### config.mk
export PLATFORM = ihp-sg13g2
export DESIGN_NAME = commit_trace_buffer
export DESIGN_NICKNAME = d
export VERILOG_FILES = /design/src/rtl/commit_trace_buffer_pkg.sv /design/src/rtl/commit_trace_buffer_trace_fifo.sv /design/src/rtl/commit_trace_buffer.sv
export SDC_FILE = /design/constraint.sdc
export NUM_CORES = 2
export LEC_CHECK = 0
export BUFFER_PORTS_ARGS = -buffer_cell sg13g2_buf_4
export CAP_MARGIN = 25
export CORE_UTILIZATION = 55
export DETAILED_ROUTE_END_ITERATION = 16
export PLACE_DENSITY = 0.83
export SYNTH_ARGS = -nofsm -noshare
export SYNTH_HDL_FRONTEND = slang
export SYNTH_HIERARCHICAL = 1
export SYNTH_SLANG_ARGS = --single-unit
export TNS_END_PERCENT = 50
### constraint.sdc
create_clock -name clk -period 2.9 [get_ports clk]
set_clock_uncertainty 0.2 [all_clocks]
set_input_delay 0.435 -clock clk [delete_from_list [all_inputs] [get_ports clk]]
set_output_delay 0.435 -clock clk [all_outputs]
set_load 0.01 [all_outputs]
### src/rtl/commit_trace_buffer_pkg.sv
// commit_trace_buffer_pkg: shared trace record type, widths and opcode constants for trace consumers
package commit_trace_buffer_pkg;
  localparam int TRACE_DEPTH = 16;
  localparam int XLEN = 32;
  localparam int PHY_W = 6;
  localparam int SEQ_W = 32;
  localparam logic [6:0] OPC_LOAD = 7'h03;
  localparam logic [6:0] OPC_STORE = 7'h23;
  localparam logic [6:0] OPC_BRANCH = 7'h63;
  localparam logic [6:0] OPC_JAL = 7'h6f;
  localparam logic [6:0] OPC_JALR = 7'h67;
  localparam logic [6:0] OPC_OP = 7'h33;
  localparam logic [6:0] OPC_OP_IMM = 7'h13;
  localparam logic [6:0] OPC_LUI = 7'h37;
  localparam logic [6:0] OPC_AUIPC = 7'h17;
  localparam logic [6:0] OPC_SYSTEM = 7'h73;
  typedef struct packed {
    logic [SEQ_W-1:0] seq;
    logic [XLEN-1:0]  pc;
    logic [XLEN-1:0]  instr;
    logic             we;
    logic [4:0]       rd_arch;
    logic [PHY_W-1:0] rd_phy;
    logic [XLEN-1:0]  wdata;
  } TRACE_REC_t;
endpackage

### src/rtl/commit_trace_buffer_trace_fifo.sv
// trace_fifo: generic DEPTH x WIDTH show-ahead FIFO with sync clear; head reads 0 when empty
module trace_fifo #(
  parameter int DEPTH = 16,
  parameter int WIDTH = 8
) (
  input  logic                     clk,
  input  logic                     rst_n,
  input  logic                     clear,
  input  logic                     push,
  input  logic                     pop,
  input  logic [WIDTH-1:0]         wdata,
  output logic [WIDTH-1:0]         rdata,
  output logic                     full,
  output logic                     empty,
  output logic [$clog2(DEPTH):0]   count
);
  localparam int AW = $clog2(DEPTH);
  logic [WIDTH-1:0] mem [DEPTH];
  logic [AW-1:0] wptr, rptr;
  logic do_push, do_pop;
  assign empty = count == '0;
  assign full = count == (AW+1)'(DEPTH);
  assign do_pop = pop & !empty;
  assign do_push = push & (!full | do_pop);
  assign rdata = empty ? '0 : mem[rptr];
  // pointers and occupancy; pointers wrap naturally since DEPTH is a power of two
  always_ff @(posedge clk or negedge rst_n) begin
    if (!rst_n) begin
      wptr <= '0;
      rptr <= '0;
      count <= '0;
    end else if (clear) begin
      wptr <= '0;
      rptr <= '0;
      count <= '0;
    end else begin
      if (do_push) wptr <= wptr + 1'b1;
      if (do_pop) rptr <= rptr + 1'b1;
      count <= (do_push & !do_pop) ? count + (AW+1)'(1) : (do_pop & !do_push) ? count - (AW+1)'(1) : count;
    end
  end
  // storage array; contents are don't-care until written
  always_ff @(posedge clk) begin
    if (do_push) mem[wptr] <= wdata;
  end
endmodule

### src/rtl/commit_trace_buffer.sv
// commit_trace_buffer: FIFO of ROB commit trace records; COMMIT_TRACE_STALL_EN selects lossless stall mode over drop mode
module commit_trace_buffer
  import commit_trace_buffer_pkg::*;
#(
  parameter int DEPTH = TRACE_DEPTH,
  parameter int DROP_W = 16
) (
  input  logic                   clk,
  input  logic                   rst_n,
  input  logic                   clear_i,
  input  logic                   commit_valid_i,
  output logic                   commit_ready_o,
  input  logic [XLEN-1:0]        commit_pc_i,
  input  logic [XLEN-1:0]        commit_instr_i,
  input  logic                   commit_we_i,
  input  logic [4:0]             commit_rd_arch_i,
  input  logic [PHY_W-1:0]       commit_rd_phy_i,
  input  logic [XLEN-1:0]        commit_wdata_i,
  output logic                   trace_valid_o,
  input  logic                   trace_ready_i,
  output TRACE_REC_t             trace_rec_o,
  output logic [$clog2(DEPTH):0] count_o,
  output logic [DROP_W-1:0]      drop_cnt_o,
  output logic                   overflow_o
);
  logic full, empty, alive, pop, accept, seq_adv;
  logic [SEQ_W-1:0] seq;
  TRACE_REC_t rec;
  assign pop = trace_valid_o & trace_ready_i;
  assign trace_valid_o = !empty;
  assign commit_ready_o = alive & !full;
`ifdef COMMIT_TRACE_STALL_EN
  assign accept = commit_valid_i & commit_ready_o;
  assign seq_adv = accept;
  assign drop_cnt_o = '0;
  assign overflow_o = 1'b0;
`else
  logic drop;
  assign accept = commit_valid_i & (!full | pop);
  assign drop = commit_valid_i & !accept;
  assign seq_adv = commit_valid_i;
  // saturating drop counter and sticky overflow flag
  always_ff @(posedge clk or negedge rst_n) begin
    if (!rst_n) begin
      drop_cnt_o <= '0;
      overflow_o <= 1'b0;
    end else if (clear_i) begin
      drop_cnt_o <= '0;
      overflow_o <= 1'b0;
    end else if (drop) begin
      drop_cnt_o <= &drop_cnt_o ? drop_cnt_o : drop_cnt_o + 1'b1;
      overflow_o <= 1'b1;
    end
  end
`endif
  // alive holds commit_ready_o low until the first clock after reset release; seq numbers every counted commit
  always_ff @(posedge clk or negedge rst_n) begin
    if (!rst_n) begin
      alive <= 1'b0;
      seq <= '0;
    end else begin
      alive <= 1'b1;
      seq <= clear_i ? '0 : seq_adv ? seq + 1'b1 : seq;
    end
  end
  // record assembly; writes to x0 are never reported as writes
  always_comb begin
    rec = '{seq: seq, pc: commit_pc_i, instr: commit_instr_i, we: commit_we_i & (|commit_rd_arch_i),
            rd_arch: commit_rd_arch_i, rd_phy: commit_rd_phy_i, wdata: commit_wdata_i};
  end
  trace_fifo #(.DEPTH(DEPTH), .WIDTH($bits(TRACE_REC_t))) u_fifo (
    .clk(clk),
    .rst_n(rst_n),
    .clear(clear_i),
    .push(accept & !clear_i),
    .pop(pop),
    .wdata(rec),
    .rdata(trace_rec_o),
    .full(full),
    .empty(empty),
    .count(count_o)
  );
endmodule

==> results by group <==
Critical path
  – Critical path class: reg2out
  – Critical Path Stages: 8
  – Cell Chain, Critical Path: buf_8 > buf_2 > buf_2 > mux4_1 > nor2b_1 > a21oi_1 > o21ai_1 > buf_4
  – R2R Setup Slk: 0.41 ns
  – Data required, critical path: 2.27 ns
  – Startpoint Class: register
  – Most used cell, CP: buf_2
  – Critical Path AT: 2.03 ns
  – R2R cell count: 9
  – CP max FO: 8
  – Crit path capture type: output port
  – CP top delay family: buffers and inverters
  – R2R Path Start: u_fifo/count[0]
  – Slowest stage delay, CP: 0.33 ns
  – R2r endpoint: drop_cnt_o[14]
  – Number of buffers and inverters on the critical path: 4
  – Slowest-stage cell, CP: o21ai_1

Global routing
  – Vias in the first global route: 69,133
  – Gr ovfl total: 0
  – First-pass GRT wire length: 546 mm
  – GRT Util Overall: 11.2%
  – Initial antenna violation count: 5
  – Largest net degree at the start of global routing: 17

Cells and area
  – Most common cell after layout, fill and taps aside: mux2_1
  – Most frequent cells in the layout: mux2_1, dfrbpq_1, tiehi
  – Nets: 10,380
  – P&R area growth vs syn: 18.0%
  – Share of layout cells above drive strength 1: 11.7%
  – Layout Utilization: 65.4%
  – Antenna diode count: 0
  – Final instance area: 237,000 sq um
  – Non-Filler Instances: 10,298

Drt
  – Metal2 WL: 202 mm
  – Routed wire length: 364 mm
  – Vias: 62,458
  – Remaining antenna violation count after routing: 0
  – Post-route DRC: 0
  – Top Layer Used: Metal5
  – Wire length on Metal3: 154 mm
  – Avg Vias per Cell: 6.07
  – First DRT Iteration DRCs: 2,993
  – DR WL Metal4: 8.15 mm
  – Routed len/inst: 35.4 um
  – DR pass1 iterations: 5

Clock tree
  – CTS tree: done
  – Clock Tree Buf Depth: 4
  – Root Buffer: buf_16
  – Clock latency on the worst-skew pair: 0.48 ns
  – TritonCTS Buffers: 369
  – Max H-tree Level: 6
  – Clk sink count: 2,303
  – Clk pin slew, worst setup/hold paths: 0.03 ns

Timing
  – Hold Vio Cnt, Final: 0
  – Slew at the pin with the worst max-slew slack: 0.483 ns
  – Crit path time final: 2.67 ns
  – Final setup TNS: 0 ns
  – Rel. slew slack: 80.7%
  – Pins Over Slew Limit: 0
  – Worst-case hold slack: 0.113 ns
  – Peak Freq: 375 MHz
  – Final Setup Violations: 0
  – Max-fanout violation count: 1
  – Worst Slack Setup Final: 0.230 ns
  – Final period util: 92.1%

Logic synthesis
  – Syn. warnings: 4
  – Syn Std Cell Area: 201,000 sq um
  – Distinct cells, synth: 39
  – Post-synthesis register bit count: 2,303
  – Avg Cell Area, Syn: 29.2 sq um
  – Post-Synthesis Cells: 6,888
  – Seq/Total Area, Yosys: 56.1%
  – Post-synth top flop: dfrbpq_1

Hold path
  – Hold Path Class: reg2reg
  – Hold path start: u_fifo/mem[1][131]
  – Hold worst-path end: u_fifo/mem[1][131]
  – Hold Crit Depth: 1

Floorplanning
  – Die X: 640 um
  – Initial Utilization: 55.4%
  – Die Y: 640 um
  – Area of the die: 409,000 sq um
  – Std cell rows: 159
  – Tap cells: 0
  – Core ar.: 363,000 sq um
  – IO Pins: 277

Placement
  – Number of placed instances, taps included: 9,766
  – IO Port Bufs: 276
  – Worst slack, placed: 0.244 ns
  – Area of placed instances: 217,000 sq um
  – Gpl congestion: 0.479
  – Post-DP HPWL: 268 mm

Status
  – Outcome: finished, violations left
  – Failing checks: fanout limit

Power and ir drop
  – Total power: 79.6 mW
  – Psw: 12.2 mW
  – Sequential share of power: 57.1%
  – Leak: 9840 nW
  – Worst VDD drop: 12,600 uV
  – Sw Ratio: 15.4%
  – Internal Dissipation: 67.4 mW
  – Logic pwr share: 5.2%
  – Power per cell area: 335 nW/um^2
  – Clock share of power: 37.7%

Flow run
  – Max-cap violations: 0
[area by class of cell]
type                    count  area [sq um]
clock buffers             401         18200
clock inverters             1          5.44
fillers                 15021        126000
inverters                  16          90.7
multi-input cells        3784         72300
flip-flops and latches   2303        113000
tie cells                2241         16300
repair buffers           1552         17700
[how the worst max path moves through the flow]
stage	from	to	slack (ns)
2_1_floorplan	u_fifo/count[0]	u_fifo/mem[12][0]	0.84
3_3_place_gp	u_fifo/count[4]	trace_rec_o[8]	0.26
3_5_place_dp	u_fifo/count[4]	trace_rec_o[8]	0.24
4_1_cts	u_fifo/rptr[0]	trace_rec_o[105]	-0.07
5_1_grt	u_fifo/count[2]	trace_rec_o[75]	-0.03
6_report	u_fifo/rptr[0]	trace_rec_o[134]	0.23
[state kept, by name, summed over array words and instances (netlist names)]
signal / cells
alive: 1
drop_cnt_o: 16
overflow_o: 1
seq: 32
u_fifo/count: 5
u_fifo/mem: 2240
u_fifo/rptr: 4
u_fifo/wptr: 4
[power by group through the flow]
| stage | combinational, mW | clock [mW] | sequential, mW |
|---|---|---|---|
| after floorplan | 3.02 | 0 | 45.6 |
| after global placement | 3.84 | 0 | 45.7 |
| after detailed placement | 3.91 | 0 | 45.8 |
| after CTS | 4.09 | 30.0 | 45.5 |
| after global routing | 4.51 | 31.2 | 45.6 |
| final | 4.15 | 30.0 | 45.5 |
[worst reg2reg max path, delay by kind of cell, from the launching register on]
family / cells / stage delay, ns
and+or+nand+nor: 6 / 1.51
AOI/OAI and AO/OA: 1 / 0.21
DFF: 1 / 0.19
buffers and inverters: 2 / 0.18
[routing by layer]
layer | global-route usage [%] | up-vias
Metal3 | 17.4 | 926
Metal2 | 27.7 | 29376
Metal5 | 0 | -
Metal4 | 0.402 | 15
Metal1 | - | 32141
[repair_timing]
item,in CTS,in global routing
pin swaps,6,19
setup buffers,5,19
resized for setup,76,88
endpoints found under the hold margin,493,0
hold buffers,108,0
setup endpoints to repair,140,144
[kinds of logic (layout without fill, tap and decap cells)]
family	after synthesis	in the layout	share of synthesized area, %
flip-flops	2303	2303	56.1
AO/OA/AOI/OAI	328	328	1.51
AND/OR/NAND/NOR	468	468	2.02
multiplexers	2945	2945	32.1
other	2	2241	0.00721
buffers and inverters	799	1970	7.97
XOR/XNOR	43	43	0.310
[synth_stat cells (all sizes together), types with 7 or more instances]
master	number	area [sq um]
mux2	2385	43300
dfrbpq	2303	113000
nor2b	150	1360
inv	16	88.9
nor3	7	70.8
buf	783	16000
nor2	66	512
or3	9	114
o21ai	160	1450
nand3	21	191
nand2	164	1220
nand4	17	185
xor2	29	421
a21oi	159	1470
xnor2	14	203
mux4	560	21300
Power figures use the tool's default switching activity.
